`config.mk`:
```
export PLATFORM = ihp-sg13g2
export DESIGN_NAME = esfa_program_sequencer
export DESIGN_NICKNAME = d
export VERILOG_FILES = /design/src/rtl/esfa_program_sequencer.sv
export SDC_FILE = /design/constraint.sdc
export NUM_CORES = 1
export LEC_CHECK = 0
export ABC_AREA = 1
export BUFFER_PORTS_ARGS = -buffer_cell sg13g2_buf_2
export CELL_PAD_IN_SITES_DETAIL_PLACEMENT = 1
export CELL_PAD_IN_SITES_GLOBAL_PLACEMENT = 1
export CORE_MARGIN = 17
export CORE_UTILIZATION = 35
export CTS_BUF_LIST = sg13g2_buf_16
export CTS_CLUSTER_SIZE = 4
export DETAILED_ROUTE_END_ITERATION = 7
export PLACE_DENSITY = 0.81
export SLEW_MARGIN = 10
export SYNTH_ARGS = -nofsm -noshare
export SYNTH_HDL_FRONTEND = slang
export SYNTH_SLANG_ARGS = --single-unit
```
`constraint.sdc`:
```
create_clock -name clk -period 1.4 [get_ports clk]
set_input_delay 0.07 -clock clk [delete_from_list [all_inputs] [get_ports clk]]
set_output_delay 0.07 -clock clk [all_outputs]
set_load 0.005 [all_outputs]
```
`src/rtl/esfa_program_sequencer.sv`:
```
// Runs a self-checking ESFA test program from instruction ROM and reports
// the outcome as two UART bytes: 'P' + instruction count, or 'F' + failing address.
module esfa_program_sequencer #(
  parameter int                ADDR_W    = 8,
  parameter logic [ADDR_W-1:0] LAST_ADDR = 8'd255,
  parameter int                ROM_LAT   = 2,
  parameter int                RES_LAT   = 1
) (
  input  logic              clk,
  input  logic              rst,
  input  logic              start,
  output logic [ADDR_W-1:0] rom_addr,
  input  logic [55:0]       rom_data,
  output logic              esfa_write,
  output logic [7:0]        esfa_index,
  output logic [7:0]        esfa_value,
  output logic [7:0]        esfa_selector,
  input  logic              esfa_result_bool,
  input  logic [7:0]        esfa_result_value,
  output logic [7:0]        tx_byte,
  output logic              tx_start,
  input  logic              tx_busy,
  output logic              busy,
  output logic              done,
  output logic              pass,
  output logic [ADDR_W-1:0] fail_addr
);

  localparam logic [3:0] ST_IDLE     = 4'd0;
  localparam logic [3:0] ST_FETCH    = 4'd1;
  localparam logic [3:0] ST_WAIT_ROM = 4'd2;
  localparam logic [3:0] ST_EXEC     = 4'd3;
  localparam logic [3:0] ST_WAIT_RES = 4'd4;
  localparam logic [3:0] ST_CHECK    = 4'd5;
  localparam logic [3:0] ST_NEXT     = 4'd6;
  localparam logic [3:0] ST_REPORT   = 4'd7;
  localparam logic [3:0] ST_TX_HI    = 4'd8;
  localparam logic [3:0] ST_TX_LO    = 4'd9;
  localparam logic [3:0] ST_DONE     = 4'd10;

  localparam logic [7:0]        ROM_WAIT = 8'(ROM_LAT - 1);
  localparam logic [7:0]        RES_WAIT = 8'(RES_LAT - 1);
  localparam logic [ADDR_W-1:0] ADDR_ONE = {{(ADDR_W-1){1'b0}}, 1'b1};
  localparam logic [7:0]        CODE_PASS = 8'h50;
  localparam logic [7:0]        CODE_FAIL = 8'h46;

  logic [3:0] state_r;
  logic [7:0] cnt_r;
  logic [7:0] exp_value_r;
  logic       exp_bool_r;
  logic       mismatch_r;
  logic       byte_sel_r;
  logic [7:0] instr_cnt_r;
  logic       rom_unused_s;

  // Instruction bits outside the decoded fields carry no meaning here.
  assign rom_unused_s = ^{rom_data[7:1], rom_data[39:33], rom_data[55:49]};

  // Sequencer FSM with all outputs registered.
  always_ff @(posedge clk) begin
    if (rst) begin
      state_r       <= ST_IDLE;
      cnt_r         <= 8'd0;
      exp_value_r   <= 8'd0;
      exp_bool_r    <= 1'b0;
      mismatch_r    <= 1'b0;
      byte_sel_r    <= 1'b0;
      instr_cnt_r   <= 8'd0;
      rom_addr      <= '0;
      esfa_write    <= 1'b0;
      esfa_index    <= 8'd0;
      esfa_value    <= 8'd0;
      esfa_selector <= 8'd0;
      tx_byte       <= 8'd0;
      tx_start      <= 1'b0;
      busy          <= 1'b0;
      done          <= 1'b0;
      pass          <= 1'b0;
      fail_addr     <= '0;
    end else begin
      esfa_write <= 1'b0;
      tx_start   <= 1'b0;
      case (state_r)
        ST_IDLE, ST_DONE: begin
          if (start) begin
            rom_addr    <= '0;
            pass        <= 1'b0;
            done        <= 1'b0;
            fail_addr   <= '0;
            busy        <= 1'b1;
            mismatch_r  <= 1'b0;
            byte_sel_r  <= 1'b0;
            instr_cnt_r <= 8'd0;
            state_r     <= ST_FETCH;
          end
        end
        ST_FETCH: begin
          if (ROM_LAT == 0) begin
            state_r <= ST_EXEC;
          end else begin
            cnt_r   <= ROM_WAIT;
            state_r <= ST_WAIT_ROM;
          end
        end
        ST_WAIT_ROM: begin
          if (cnt_r == 8'd0) state_r <= ST_EXEC;
          else               cnt_r   <= cnt_r - 8'd1;
        end
        ST_EXEC: begin
          instr_cnt_r <= instr_cnt_r + 8'd1;
          exp_value_r <= rom_data[31:24];
          exp_bool_r  <= rom_data[32];
          // The assert bit takes priority; a set write bit is then ignored.
          if (rom_data[48]) begin
            esfa_selector <= rom_data[47:40];
            if (RES_LAT == 0) begin
              state_r <= ST_CHECK;
            end else begin
              cnt_r   <= RES_WAIT;
              state_r <= ST_WAIT_RES;
            end
          end else if (rom_data[0]) begin
            esfa_index <= rom_data[15:8];
            esfa_value <= rom_data[23:16];
            esfa_write <= 1'b1;
            state_r    <= ST_NEXT;
          end else begin
            state_r <= ST_NEXT;
          end
        end
        ST_WAIT_RES: begin
          if (cnt_r == 8'd0) state_r <= ST_CHECK;
          else               cnt_r   <= cnt_r - 8'd1;
        end
        ST_CHECK: begin
          if ((esfa_result_bool != exp_bool_r) || (esfa_result_value != exp_value_r)) begin
            fail_addr  <= rom_addr;
            mismatch_r <= 1'b1;
            byte_sel_r <= 1'b0;
            state_r    <= ST_REPORT;
          end else begin
            state_r <= ST_NEXT;
          end
        end
        ST_NEXT: begin
          // Stop at LAST_ADDR before incrementing so the address never wraps.
          if (rom_addr == LAST_ADDR) begin
            byte_sel_r <= 1'b0;
            state_r    <= ST_REPORT;
          end else begin
            rom_addr <= rom_addr + ADDR_ONE;
            state_r  <= ST_FETCH;
          end
        end
        ST_REPORT: begin
          if (!tx_busy) begin
            if (byte_sel_r) tx_byte <= mismatch_r ? 8'(fail_addr) : instr_cnt_r;
            else            tx_byte <= mismatch_r ? CODE_FAIL : CODE_PASS;
            tx_start <= 1'b1;
            state_r  <= ST_TX_HI;
          end
        end
        ST_TX_HI: begin
          if (tx_busy) state_r <= ST_TX_LO;
        end
        ST_TX_LO: begin
          if (!tx_busy) begin
            if (byte_sel_r) begin
              busy    <= 1'b0;
              done    <= 1'b1;
              pass    <= ~mismatch_r;
              state_r <= ST_DONE;
            end else begin
              byte_sel_r <= 1'b1;
              state_r    <= ST_REPORT;
            end
          end
        end
        default: state_r <= ST_IDLE;
      endcase
    end
  end

endmodule

```
`ihp-sg13g2_excerpts/config.mk`:
```
# From ihp-sg13g2/config.mk (excerpt)
# A value set with ?= is a default, which the design's own settings replace.
export DONT_USE_CELLS += \
sg13g2_lgcp_1 \
sg13g2_sighold \
sg13g2_slgcp_1 \
sg13g2_dfrbp_2
export IO_PLACER_V ?= Metal2
export IO_PLACER_H ?= Metal3
export MIN_ROUTING_LAYER    ?= Metal2
export MAX_ROUTING_LAYER    ?= Metal5
```
`ihp-sg13g2_excerpts/tech.lef`:
```
# From ihp-sg13g2/lef/sg13g2_tech.lef (excerpt)
LAYER Metal2
  TYPE ROUTING ;
  DIRECTION VERTICAL ;
  PITCH 0.48 ;
  WIDTH 0.20 ;
END Metal2
LAYER Metal3
  TYPE ROUTING ;
  DIRECTION HORIZONTAL ;
  PITCH 0.42 ;
  WIDTH 0.20 ;
END Metal3
LAYER Metal4
  TYPE ROUTING ;
  DIRECTION VERTICAL ;
  PITCH 0.48 ;
  WIDTH 0.20 ;
END Metal4
LAYER Metal5
  TYPE ROUTING ;
  DIRECTION HORIZONTAL ;
  PITCH 0.42 ;
  WIDTH 0.20 ;
END Metal5
# From ihp-sg13g2/lef/sg13g2_stdcell.lef (excerpt)
SITE CoreSite
  CLASS CORE ;
  SIZE 0.48 BY 3.78 ;
END CoreSite
```
`ihp-sg13g2_excerpts/setRC.tcl`:
```
# From ihp-sg13g2/setRC.tcl (excerpt)
# kohm/um and pF/um, for estimates until the routed wires are extracted.
set_layer_rc -layer Metal2 -resistance 2.53519E-03 -capacitance 1.69121E-04
set_layer_rc -layer Metal3 -resistance 1.54329E-03 -capacitance 1.82832E-04
set_layer_rc -layer Metal4 -resistance 6.31424E-04 -capacitance 1.66454E-04
set_layer_rc -layer Metal5 -resistance 6.84051E-04 -capacitance 8.57431E-05
set_wire_rc -signal -resistance 2.07259E-03 -capacitance 1.73072E-04
set_wire_rc -clock -resistance 2.48603E-03 -capacitance 1.44812E-04
```
`ihp-sg13g2_excerpts/cells.lib`:
```
/* An excerpt, not the whole library; the values are those that the flow read. Cells: for some kinds
   of gate, the type with the most instances after synthesis of run 1. Some cells of the worst setup
   path after synthesis of run 1 are included. Delay tables are given for some arcs of that path.
   Further tables are examples, with their first few index points only. Everything else is left out.
   */
/* ihp-sg13g2/lib/sg13g2_stdcell_typ_1p20V_25C.lib */
library (sg13g2_stdcell_typ_1p20V_25C) {
  delay_model : table_lookup;
  capacitive_load_unit (1,pf);
  leakage_power_unit : "1pW";
  time_unit : "1ns";
  voltage_unit : "1V";
  nom_temperature : 25;
  nom_voltage : 1.2;
  operating_conditions (sg13g2_stdcell_typ_1p20V_25C) {
    process : 1;
    temperature : 25;
    voltage : 1.2;
  }
  power_lut_template (POWER_7x7ds1) {
    variable_1 : input_transition_time;
    variable_2 : total_output_net_capacitance;
  }
  lu_table_template (TIMING_DELAY_7x7ds1) {
    variable_1 : input_net_transition;
    variable_2 : total_output_net_capacitance;
  }
  power_lut_template (passive_POWER_7x1ds1) {
    variable_1 : input_transition_time;
  }
  cell (sg13g2_a21oi_1) {
    area : 9.072;
    cell_leakage_power : 114.477;
    pin (Y) {
      direction : "output";
      function : "!((A1*A2)+B1)";
      max_capacitance : 0.3;
      internal_power () {
        related_pin : "B1";
        rise_power (POWER_7x7ds1) {
          index_1 ("0.0186, 0.0966, 0.174");
          index_2 ("0.001, 0.0234, 0.039");
          values ( \
            "0.00220478, 0.00264468, 0.0026041", \
            "0.00214634, 0.00240001, 0.00244723", \
            "0.00229774, 0.00232475, 0.00238325" \
          );
        }
      }
    }
    pin (A1) {
      direction : "input";
      capacitance : 0.00301392;
    }
    pin (A2) {
      direction : "input";
      capacitance : 0.00304949;
    }
    pin (B1) {
      direction : "input";
      capacitance : 0.00287829;
    }
  }
  cell (sg13g2_dfrbpq_1) {
    area : 48.9888;
    cell_leakage_power : 510.516;
    pin (Q) {
      direction : "output";
      function : "IQ";
      max_capacitance : 0.3;
      timing () {
        related_pin : "CLK";
        timing_sense : non_unate;
        timing_type : rising_edge;
        cell_fall (TIMING_DELAY_7x7ds1) {
          index_1 ("0.0186, 0.0966, 0.174, 0.3294, 0.6408, 1.263, 2.5074");
          index_2 ("0.001, 0.0234, 0.039, 0.0648, 0.108, 0.18, 0.3");
          values ( \
            "0.154285, 0.209118, 0.243731, 0.300859, 0.396453, 0.555453, 0.820278", \
            "0.191894, 0.246853, 0.281603, 0.338701, 0.434144, 0.593605, 0.857955", \
            "0.217177, 0.272107, 0.306819, 0.363899, 0.459339, 0.618299, 0.883161", \
            "0.253708, 0.308658, 0.343414, 0.400468, 0.495945, 0.654813, 0.919667", \
            "0.304544, 0.359502, 0.394272, 0.451322, 0.546755, 0.705678, 0.97054", \
            "0.373717, 0.428682, 0.463415, 0.520528, 0.615938, 0.774976, 1.03977", \
            "0.460282, 0.51517, 0.549932, 0.607023, 0.702482, 0.861511, 1.12629" \
          );
        }
      }
    }
    pin (CLK) {
      direction : "input";
      capacitance : 0.00276968;
      internal_power () {
        rise_power (passive_POWER_7x1ds1) {
          index_1 ("0.0186, 0.0966, 0.174");
          values ( \
            "0.0110468, 0.0106605, 0.0106869" \
          );
        }
      }
    }
    pin (D) {
      direction : "input";
      capacitance : 0.00141962;
    }
    pin (RESET_B) {
      direction : "input";
      capacitance : 0.00508666;
    }
    ff (IQ,IQN) {
      clear : "RESET_B'";
      clocked_on : "CLK";
      next_state : "D";
    }
  }
  cell (sg13g2_inv_1) {
    area : 5.4432;
    cell_leakage_power : 63.0032;
    pin (Y) {
      direction : "output";
      function : "!(A)";
      max_capacitance : 0.3;
    }
    pin (A) {
      direction : "input";
      capacitance : 0.00286745;
    }
  }
  cell (sg13g2_nand2_1) {
    area : 7.2576;
    cell_leakage_power : 81.2456;
    pin (Y) {
      direction : "output";
      function : "!(A*B)";
      max_capacitance : 0.3;
    }
    pin (A) {
      direction : "input";
      capacitance : 0.00288593;
    }
    pin (B) {
      direction : "input";
      capacitance : 0.00297812;
    }
  }
  cell (sg13g2_nand2_2) {
    area : 10.8864;
    pin (Y) {
      direction : "output";
      function : "!(A*B)";
      max_capacitance : 0.6;
      timing () {
        related_pin : "A";
        timing_sense : negative_unate;
        timing_type : combinational;
        cell_fall (TIMING_DELAY_7x7ds1) {
          index_1 ("0.0186, 0.0966, 0.174, 0.3294, 0.6408, 1.263, 2.5074");
          index_2 ("0.001, 0.0468, 0.078, 0.1296, 0.216, 0.36, 0.6");
          values ( \
            "0.027759, 0.128487, 0.194985, 0.3049, 0.488909, 0.795165, 1.30555", \
            "0.0486642, 0.169885, 0.237191, 0.347275, 0.531201, 0.837848, 1.34838", \
            "0.0604594, 0.205843, 0.277278, 0.388975, 0.572965, 0.879277, 1.39052", \
            "0.0763355, 0.262417, 0.345925, 0.467489, 0.655471, 0.962134, 1.4726", \
            "0.099341, 0.346731, 0.452737, 0.598365, 0.809961, 1.12933, 1.64114", \
            "0.131764, 0.467953, 0.607116, 0.796369, 1.05556, 1.42464, 1.97195", \
            "0.178595, 0.631576, 0.82412, 1.07624, 1.41814, 1.88283, 2.53313" \
          );
        }
      }
    }
    pin (A) {
      direction : "input";
      capacitance : 0.00559162;
    }
    pin (B) {
      direction : "input";
      capacitance : 0.00571313;
    }
  }
  cell (sg13g2_nor3_2) {
    area : 16.3296;
    pin (Y) {
      direction : "output";
      function : "!(A+B+C)";
      max_capacitance : 0.6;
      timing () {
        related_pin : "C";
        timing_sense : negative_unate;
        timing_type : combinational;
        cell_rise (TIMING_DELAY_7x7ds1) {
          index_1 ("0.0186, 0.0966, 0.174, 0.3294, 0.6408, 1.263, 2.5074");
          index_2 ("0.001, 0.0468, 0.078, 0.1296, 0.216, 0.36, 0.6");
          values ( \
            "0.0462979, 0.253526, 0.390759, 0.617562, 0.997037, 1.62928, 2.68308", \
            "0.0695274, 0.282839, 0.420789, 0.648393, 1.02916, 1.66096, 2.71514", \
            "0.0837911, 0.313448, 0.451341, 0.678827, 1.05892, 1.69223, 2.74592", \
            "0.103388, 0.372808, 0.514885, 0.74282, 1.1224, 1.75539, 2.80949", \
            "0.131708, 0.469908, 0.631673, 0.872589, 1.25616, 1.88833, 2.94145", \
            "0.171893, 0.606864, 0.806901, 1.08925, 1.50625, 2.1514, 3.20189", \
            "0.229713, 0.794729, 1.05377, 1.40776, 1.91268, 2.63493, 3.73142" \
          );
        }
      }
    }
    pin (A) {
      direction : "input";
      capacitance : 0.00575969;
    }
    pin (B) {
      direction : "input";
      capacitance : 0.0057518;
    }
    pin (C) {
      direction : "input";
      capacitance : 0.00557185;
    }
  }
  cell (sg13g2_o21ai_1) {
    area : 9.072;
    cell_leakage_power : 126.64;
    pin (Y) {
      direction : "output";
      function : "!((A1+A2)*B1)";
      max_capacitance : 0.3;
    }
    pin (A1) {
      direction : "input";
      capacitance : 0.00337155;
    }
    pin (A2) {
      direction : "input";
      capacitance : 0.0033406;
    }
    pin (B1) {
      direction : "input";
      capacitance : 0.00320963;
    }
  }
}
```
Yosys cells after proc, flatten, opt, wreduce, memory -nomap -nowiden --
Index checks and enable logic that the tools add are counted.
Word-level totals: bits in registers 84, bits of input ports 69, output and inout bits 53
Operators by class: add/subtract/negate cells 3, equality and inequality tests 25, muxes and demuxes 42, bitwise gates (word level) 5, reduce and logical (&&, ||, !) cells 23
Operator list (number):
- two-way mux 8 bit | 7
- case mux 8 bit (2 select lines) | 3
- case mux 4 bit (10 select lines) | 1
- two-way mux 4 bit | 7
- != test 2 bit (second input constant) | 12
- case mux 8 bit (3 select lines) | 1
- adder 8 x 1 -> 8 bit (second input constant) | 2
- == test 4 x 3 -> 1 bit (second input constant) | 4
- two-way mux 1 bit | 15
- == test 4 bit (second input constant) | 3
- AND reduction 3 bit | 4
- == test 4 x 2 -> 1 bit (second input constant) | 2
- == test 8 bit (second input constant) | 1
- zero test 8 bit | 1
- != test 8 bit | 1
- case mux 1 bit (2 select lines) | 4
- nonzero test 2 bit | 4
- subtractor 8 x 1 -> 8 bit (second input constant) | 1
- AND reduction 2 bit | 3
- AND reduction 6 bit | 1
- OR reduction 2 bit | 3
- two-way mux 5 bit | 1
- NOT 1 bit | 5
- AND reduction 5 bit | 1
- other kinds (11) | 11

Longest topological paths before layout --
Gate-level depths: netlist of run 1.
depth in word-level cells 4, depth in mapped cells 12, gate-level depth less buffers 11

Worst setup path after synthesis of run 1 --
OpenSTA, ideal clock, no wires.
path kind register -> register, from register cnt_r[0], to register cnt_r[0], setup time 125 ps, arrival time 1077 ps, required time 1275 ps, setup slack 199 ps, cell stages (with the launch flop) 10, buffers on the path 0, clock period less this slack 1201 ps, cells stage by stage dfrbpq_1 nor2_2 nand3_1 nor3_2 nand3_1 nand2_2 nand2_2 nand2_2 nand2_1 a21oi_2
On the way: word-level cells in the longest chain between the ends 3
RTL lines:
- start: declaration | line 48 | logic [7:0] cnt_r;
- start signal: assignment | line 107 | else cnt_r <= cnt_r - 8'd1;
- start signal: assignment | line 133 | else cnt_r <= cnt_r - 8'd1;
- subtractor 8 x 1 -> 8 bit or zero test 8 bit (tied branches)
- two-way mux 8 bit or != test 2 bit (tied branches)
- case mux 8 bit (3 select lines) or AND reduction 3 bit (tied branches)
Several ways; a longest one is shown, not always the timed one. The select of a mux whose other input is x is not followed. A chain may end at the register's enable or synchronous reset.

Worst setup path after layout of run 1 --
from register exp_value_r[7], to register fail_addr[2]
On the way: word-level cells in the longest chain between the ends 4
RTL lines:
- start: declaration | line 49 | logic [7:0] exp_value_r;
- start signal: assignment | line 111 | exp_value_r <= rom_data[31:24];
- != test 8 bit | line 136 | if ((esfa_result_bool != exp_bool_r) || (esfa_result_value != exp_value_r)) begin
- logical OR 1 bit | line 136
- != test 2 bit (no source line)
- AND reduction 3 bit (no source line)
- end signal: assignment | line 137 | fail_addr <= rom_addr;
- end: declaration | line 26 | output logic [ADDR_W-1:0] fail_addr
Every way passes these cells.

Use of the excerpt's cells after synthesis of run 1 --
Cells by type:
- dfrbpq_1 | number 84, area 4115.1 µm²
- a21oi_1 | number 78, area 707.6 µm²
- nand2_1 | number 75, area 544.3 µm²
- inv_1 | number 75, area 408.2 µm²
- o21ai_1 | number 60, area 544.3 µm²
- nand2_2 | number 4, area 43.5 µm²
- nor3_2 | number 1, area 16.3 µm²
- other types (21) | number 156, area 1420.6 µm²
- all cells | number 533, area 7800.1 µm²

Cell delays on the worst setup path before layout of run 1 --
OpenSTA, ideal clock, no wires.
Start of the path: path kind register -> register, launch clock arrival 0.0000 ns
Arcs:
- dfrbpq_1 | pins CLK -> Q, transitions rise -> fall, slew at the input 0.0000 ns, fanout 4, load capacitance 0.0146 pF, cell delay 0.1786 ns
- nor2_2 | pins A -> Y, transitions fall -> rise, slew at the input 0.0535 ns, fanout 4, load capacitance 0.0145 pF, cell delay 0.0920 ns
- nand3_1 | pins A -> Y, transitions rise -> fall, slew at the input 0.0815 ns, fanout 4, load capacitance 0.0137 pF, cell delay 0.1469 ns
- nor3_2 | pins C -> Y, transitions fall -> rise, slew at the input 0.1405 ns, fanout 4, load capacitance 0.0145 pF, cell delay 0.1431 ns
- nand3_1 | pins A -> Y, transitions rise -> fall, slew at the input 0.1405 ns, fanout 3, load capacitance 0.0143 pF, cell delay 0.1725 ns
- nand2_2 | pins A -> Y, transitions fall -> rise, slew at the input 0.1534 ns, fanout 1, load capacitance 0.0057 pF, cell delay 0.0566 ns
- nand2_2 | pins A -> Y, transitions rise -> fall, slew at the input 0.0461 ns, fanout 8, load capacitance 0.0254 pF, cell delay 0.0926 ns
- nand2_2 | pins A -> Y, transitions fall -> rise, slew at the input 0.0888 ns, fanout 4, load capacitance 0.0202 pF, cell delay 0.0741 ns
- nand2_1 | pins A -> Y, transitions rise -> fall, slew at the input 0.0623 ns, fanout 1, load capacitance 0.0059 pF, cell delay 0.0656 ns
- a21oi_2 | pins A1 -> Y, transitions fall -> rise, slew at the input 0.0528 ns, fanout 1, load capacitance 0.0014 pF, cell delay 0.0547 ns
At the end point: arrival time 1.0768 ns, required time 1.2755 ns, setup slack 0.1987 ns

==> results.py, run 1 <==
metrics = {
    "run_status": {
        "outcome": "finished with violations",
        "violations": "max-fanout violations",
    },
    "synthesis": {
        "synth_area_um2": 7800,
        "synth_seq_cells": 84,
        "yosysWarnings": 1,
        "synth_area_per_cell_um2": 14.6,
        "yosysSeqAreaShare": 0.528,
        "yosys.area_share.simple": 0.202,
        "synthDistinctLibCells": 28,
        "synth_comb_area_leader": "simple AND/OR/NAND/NOR gates",
        "syn_inst": 533,
        "yosys.area_share.xor_xnor": 0.0130,
        "muxShareOfSynthArea": 0,
        "synth-compound-area-share": 0.177,
    },
    "critical_path": {
        "worstSetupPathType": "register to register",
        "crit_path_cell_trace": "xor2_1, nor3_1, nand2_1, o21ai_1, buf_4, nand3_1, a21oi_1",
        "startpoint_type": "register",
        "cp.required_ns": 1.48,
        "crit_family": "simple AND/OR/NAND/NOR gates",
        "end_kind": "register",
        "crit_arrival_ns": 1.38,
        "path_max_fanout": 8,
        "slowest_delay_ns": 0.22,
        "cp_num_buf_inv": 1,
        "slowest_stage": "o21ai_1",
    },
    "clock_network": {
        "cts_tree": "done",
        "cts_buffers": 17,
        "insertion_delay_ns": 0.21,
        "htree_num_levels": 4,
        "cts_root_buffer": "buf_16",
        "cts-hold-fix-buffers": 0,
        "path_clk_slew_ns": 0.03,
        "clockBufferDepth": 2,
        "clock_sinks": 84,
    },
    "die": {
        "ioPinCount": 122,
        "rows": 38,
        "initial_utilization": 0.365,
        "dieArea_um2": 33600,
        "die_h_um": 183,
        "tap_cells": 0,
        "die_x_um": 183,
        "core_region_area_um2": 21400,
    },
    "final_layout": {
        "post-route-util": 0.488,
        "drive_gt1_frac": 0.197,
        "area_delta_synth_final_pct": 33.7,
        "nets": 837,
        "n_antenna_cell": 0,
    },
    "flow_run": {
        "drv_cap": 0,
    },
    "grt": {
        "grt_antenna_before_repair": 0,
        "grt_overflow": 0,
        "grt_pass1_wl_mm": 28.9,
        "grt_pass1_vias": 4323,
        "grt_usage": 0.0746,
        "grt_max_degree": 17,
    },
    "sta": {
        "rsz0062_at_grt": "no",
        "finClkSkew_ns": 0.00434,
        "slew_headroom": 0.919,
        "report.final.hold_viol_count": 0,
        "max_freq_mhz": 773,
        "holdWs_ns": 0.0277,
        "fin_crit_sh": 0.924,
        "tightest_slew_ns": 0.203,
        "finalSetupTns_ns": 0,
        "drv_fanout": 1,
        "period_needed_ns": 1.29,
        "setup_viol": 0,
        "drv_slew": 0,
    },
    "power": {
        "ir_drop_mv": 33.7,
        "p_leak_uw": 0.655,
        "powerDensity_nw_per_um2": 804,
    },
    "route": {
        "drtIter0Drc": 172,
        "drc": 0,
        "drt-vias-per-instance": 5.26,
        "vias": 4096,
        "wire_per_inst_um": 24.0,
        "antenna_left": 0,
        "routed_wl_mm": 18.7,
        "drtPass1Iterations": 4,
    },
    "worst_hold_path": {
        "hp-class": "input pin to register",
    },
    "place": {
        "post-dp-hpwl_mm": 14.7,
        "io_buffers": 100,
        "gp_congestion": 0.502,
    },
}
-- what timing repair did --
| action | CTS | global route |
|---|---|---|
| gates resized for setup | 0 | 7 |
| endpoints found under the setup margin | 0 | 26 |
| setup buffers | 0 | 2 |
-- through the flow --
step / std cells / area, µm² / power (µW) / worst slack (ns)
floorplan: 616 / 8400 / 5130 / 0.199
global placement: 747 / 9540 / 5640 / 0.110
detailed placement: 747 / 9540 / 5750 / 0.0380
CTS: 776 / 10400 / 8380 / 0.0283
global route: 778 / 10400 / 8800 / 0.00553
finish: 778 / 10400 / 8380 / 0.106
-- tightest hold or removal path, cell delays in order --
cell and delay, ns:
buf_2 0.06, inv_1 0.03, a21oi_1 0.05
-- worst paths after layout --
path	start	depth (start not counted)	to	slack [ns]
max	exp_value_r[7]	7	fail_addr[2]	0.11
min	rom_data[27]	3	exp_value_r[3]	0.03
max reg2reg	exp_value_r[7]	7	fail_addr[2]	0.11
min reg2reg	instr_cnt_r[7]	1	instr_cnt_r[7]	0.27
-- layout make-up --
cell class	count	area, µm²
Fill cell	1558	10900
Sequential cell	84	4120
Multi-Input combinational cell	347	3070
Timing Repair Buffer	155	1350
Clock buffer	17	771
Tie cell	84	610
Inverter	79	445
Clock inverter	12	65.3
-- flip-flops by register name, indices dropped and copies added, names as in the netlist, 4 cells and up --
signal / flops
rom_addr: 8
state_r: 4
esfa_value: 8
exp_value_r: 8
cnt_r: 8
tx_byte: 8
esfa_selector: 8
esfa_index: 8
fail_addr: 8
instr_cnt_r: 8
-- layout by cell type (no fill, tap or decap) --
| master | synthesis | final |
|---|---|---|
| buf_2 | 5 | 106 |
| inv_1 | 75 | 87 |
| tiehi | 1 | 84 |
| dfrbpq_1 | 84 | 83 |
| a21oi_1 | 78 | 78 |
| nand2_1 | 75 | 73 |
| o21ai_1 | 60 | 60 |
| buf_1 | 16 | 46 |
| nor2_1 | 41 | 39 |
| nand3_1 | 31 | 31 |
| buf_16 | 0 | 17 |
| nor2_2 | 10 | 12 |
| nand2b_1 | 11 | 11 |
| nor3_1 | 10 | 10 |
| nand2_2 | 4 | 6 |
| nor2b_1 | 5 | 5 |
| xnor2_1 | 4 | 4 |
| a221oi_1 | 4 | 4 |
| a21oi_2 | 3 | 3 |
| xor2_1 | 3 | 3 |
| inv_4 | 2 | 2 |
| inv_2 | 2 | 2 |
| and2_1 | 2 | 2 |
| nand4_1 | 2 | 2 |
| buf_4 | 1 | 2 |
| nor3_2 | 1 | 1 |
| a21o_1 | 1 | 1 |
| a22oi_1 | 1 | 1 |
| nor4_1 | 1 | 1 |
| buf_8 | 0 | 1 |
| dfrbpq_2 | 0 | 1 |
-- per-layer routing --
metal | vias up | track usage | wire (µm)
Metal1 | 2197 | - | -
Metal2 | 1844 | 0.187 | 10200
Metal3 | 55 | 0.118 | 8230
Metal4 | 0 | 0.000666 | 239
Metal5 | - | 0 | 0
-- cells in the mapped netlist --
cell type / n / area [µm²]
a21o_1: 1 / 12.7
a21oi_1: 78 / 708
a21oi_2: 3 / 43.5
a221oi_1: 4 / 58.1
a22oi_1: 1 / 10.8
and2_1: 2 / 18.1
buf_1: 16 / 116
buf_2: 5 / 45.4
buf_4: 1 / 14.5
dfrbpq_1: 84 / 4120
inv_1: 75 / 408
inv_2: 2 / 14.5
inv_4: 2 / 21.8
nand2_1: 75 / 544
nand2_2: 4 / 43.5
nand2b_1: 11 / 99.8
nand3_1: 31 / 281
nand4_1: 2 / 21.8
nor2_1: 41 / 298
nor2_2: 10 / 109
nor2b_1: 5 / 45.4
nor3_1: 10 / 90.7
nor3_2: 1 / 16.3
nor4_1: 1 / 10.9
o21ai_1: 60 / 544
tiehi: 1 / 7.26
xnor2_1: 4 / 58.1
xor2_1: 3 / 43.5
-- cells by family after synthesis --
| logic type | count (synthesis) |
|---|---|
| AOI/OAI and AO/OA | 147 |
| xor gates and xnor gates | 7 |
| buffers and inverters | 101 |
| DFF | 84 |
| other | 1 |
| and+or+nand+nor | 193 |
-- power breakdown --
part,internal (µW),total [µW],switching (µW)
combinational,768,1980,1210
clock,1780,2570,791
sequential,3660,3830,168
total,6210,8380,2170
(Power assumes the default switching activity.)
==> run 2: changes to the inputs <==
BUFFER_PORTS_ARGS = unset   (was -buffer_cell sg13g2_buf_2)
DONT_BUFFER_PORTS = 1   (was unset)
PLACE_DENSITY = 0.73   (was 0.81)
==> run 2 against run 1 <==
The flow still finishes with violations (max-fanout violations). Final cell count fell by 7.7%. Sequential share of layout area grew 1.3 points. Global-route usage rose by 0.093 points. Critical path type unchanged. Clock-buffer cell count unchanged. Critical path depth grew 2.
==> results.py, run 2 (synthesized netlist as in run 1, its figures left out) <==
metrics = {
    "route": {
        "drc": 0,
        "wl_metal3_mm": 8.12,
        "drt-vias-per-instance": 5.43,
        "drt-metal2-wl_mm": 10.3,
        "drtIter0Drc": 203,
        "metal4_length_um": 339,
        "antenna_left": 0,
        "top_layer_used": "Metal4",
        "drtPass1Iterations": 4,
        "wire_per_inst_um": 26.1,
        "routed_wl_mm": 18.8,
        "vias": 3901,
    },
    "power": {
        "p_int_uw": 6210,
        "powerDensity_nw_per_um2": 832,
        "p_leak_uw": 0.692,
        "ir_drop_mv": 18.8,
        "combPwrFrac": 0.235,
        "p_clk_frac": 0.309,
        "p_switching_uw": 2180,
        "finalPower_uw": 8400,
        "seq_power_share": 0.456,
        "p_sw_frac": 0.260,
    },
    "flow_run": {
        "drv_cap": 0,
    },
    "critical_path": {
        "cp.required_ns": 1.49,
        "end_kind": "register",
        "path_max_fanout": 4,
        "startpoint_type": "register",
        "crit_arrival_ns": 1.39,
        "worstSetupPathType": "register to register",
    },
    "clock_network": {
        "cts_tree": "done",
        "insertion_delay_ns": 0.22,
        "cts_buffers": 17,
        "path_clk_slew_ns": 0.03,
        "clockBufferDepth": 2,
        "clock_sinks": 84,
        "htree_num_levels": 4,
        "cts_root_buffer": "buf_16",
    },
    "die": {
        "rows": 38,
        "die_h_um": 183,
        "ioPinCount": 122,
        "die_x_um": 183,
        "tap_cells": 0,
        "core_region_area_um2": 21400,
        "dieArea_um2": 33600,
        "initial_utilization": 0.365,
    },
    "grt": {
        "grt_usage": 0.0756,
        "grt_overflow": 0,
        "grt_pass1_wl_mm": 28.7,
        "grt_max_degree": 32,
        "grt_pass1_vias": 4108,
        "grt_antenna_before_repair": 0,
    },
    "worst_hold_path": {
        "hp-class": "input pin to register",
    },
    "final_layout": {
        "nets": 777,
        "fin_area_um2": 10100,
        "drive_gt1_frac": 0.0780,
        "area_delta_synth_final_pct": 29.4,
        "fin_cells": 718,
        "final_common_cell": "inv_1",
        "n_antenna_cell": 0,
        "final_cell_mix": "inv_1, tiehi, dfrbpq_1, a21oi_1, nand2_1",
    },
    "run_status": {
        "outcome": "finished with violations",
        "violations": "max-fanout violations",
    },
    "place": {
        "dp_cells": 641,
        "post-dp-hpwl_mm": 13.2,
        "io_buffers": 0,
        "gp_congestion": 0.487,
        "place_area_um2": 8580,
    },
    "sta": {
        "fin_crit_sh": 0.924,
        "finClkSkew_ns": 0.00429,
        "drv_slew": 0,
        "drv_fanout": 1,
        "report.final.hold_viol_count": 0,
        "finalSetupTns_ns": 0,
        "period_needed_ns": 1.29,
        "tightest_slew_ns": 0.205,
        "max_freq_mhz": 773,
        "setup_viol": 0,
        "slew_headroom": 0.918,
    },
}
## run 2: final timing paths
kind / end / start / depth (start not counted) / slack, ns
worst max-delay path: state_r[0] / cnt_r[0] / 9 / 0.11
worst min-delay path: esfa_selector[3] / rom_data[43] / 2 / 0.05
worst max register to register: state_r[0] / cnt_r[0] / 9 / 0.11
worst min register to register: instr_cnt_r[7] / instr_cnt_r[7] / 1 / 0.27
## run 2: area by class of cell
class	instances	area (µm²)
clock buffers	17	771
multi-input cells	347	3080
inverters	79	445
tie cells	84	610
fillers	1492	11300
repair buffers	95	1010
clock inverters	12	65.3
flip-flops and latches	84	4120
## run 2: what timing repair did
action | in CTS | in global routing
endpoints found under the hold margin | 61 | 0
setup buffers | 0 | 11
resized for setup | 0 | 11
hold buffers | 31 | 0
setup endpoints to repair | 0 | 43
## run 2: power by group through the flow
stage	registers [µW]	logic (µW)	clock network [µW]
finish	3830	1970	2590
global route	3860	2220	2750
CTS	3830	1830	2610
detailed placement	3850	1750	0
global placement	3840	1680	0
floorplan	3790	1350	0
## run 2: per-layer routing
metal   up-vias  global-route usage
Metal2     1774               0.197
Metal5        -                   0
Metal1     2077                   -
Metal3       50               0.115
Metal4        0                   0
## run 2: per-stage QoR
| step | setup slack [ns] | util | hold WS (ns) |
|---|---|---|---|
| after floorplan | 0.199 | - | 0.170 |
| after global placement | 0.125 | 0.401 | 0.136 |
| after detailed placement | 0.0711 | 0.401 | 0.134 |
| after CTS | 0.0289 | 0.464 | 0.0202 |
| after global routing | -0.0136 | 0.472 | 0.0514 |
| final | 0.106 | 0.472 | 0.0455 |
## run 2: critical path: stages, from the launching register on
cell and delay, ns:
dfrbpq_1 0.20, nor2_2 0.11, nand3_1 0.13, nor3_2 0.13
nand3_1 0.17, buf_1 0.12, a21oi_2 0.09, buf_2 0.11
o21ai_1 0.07, nor2_1 0.06
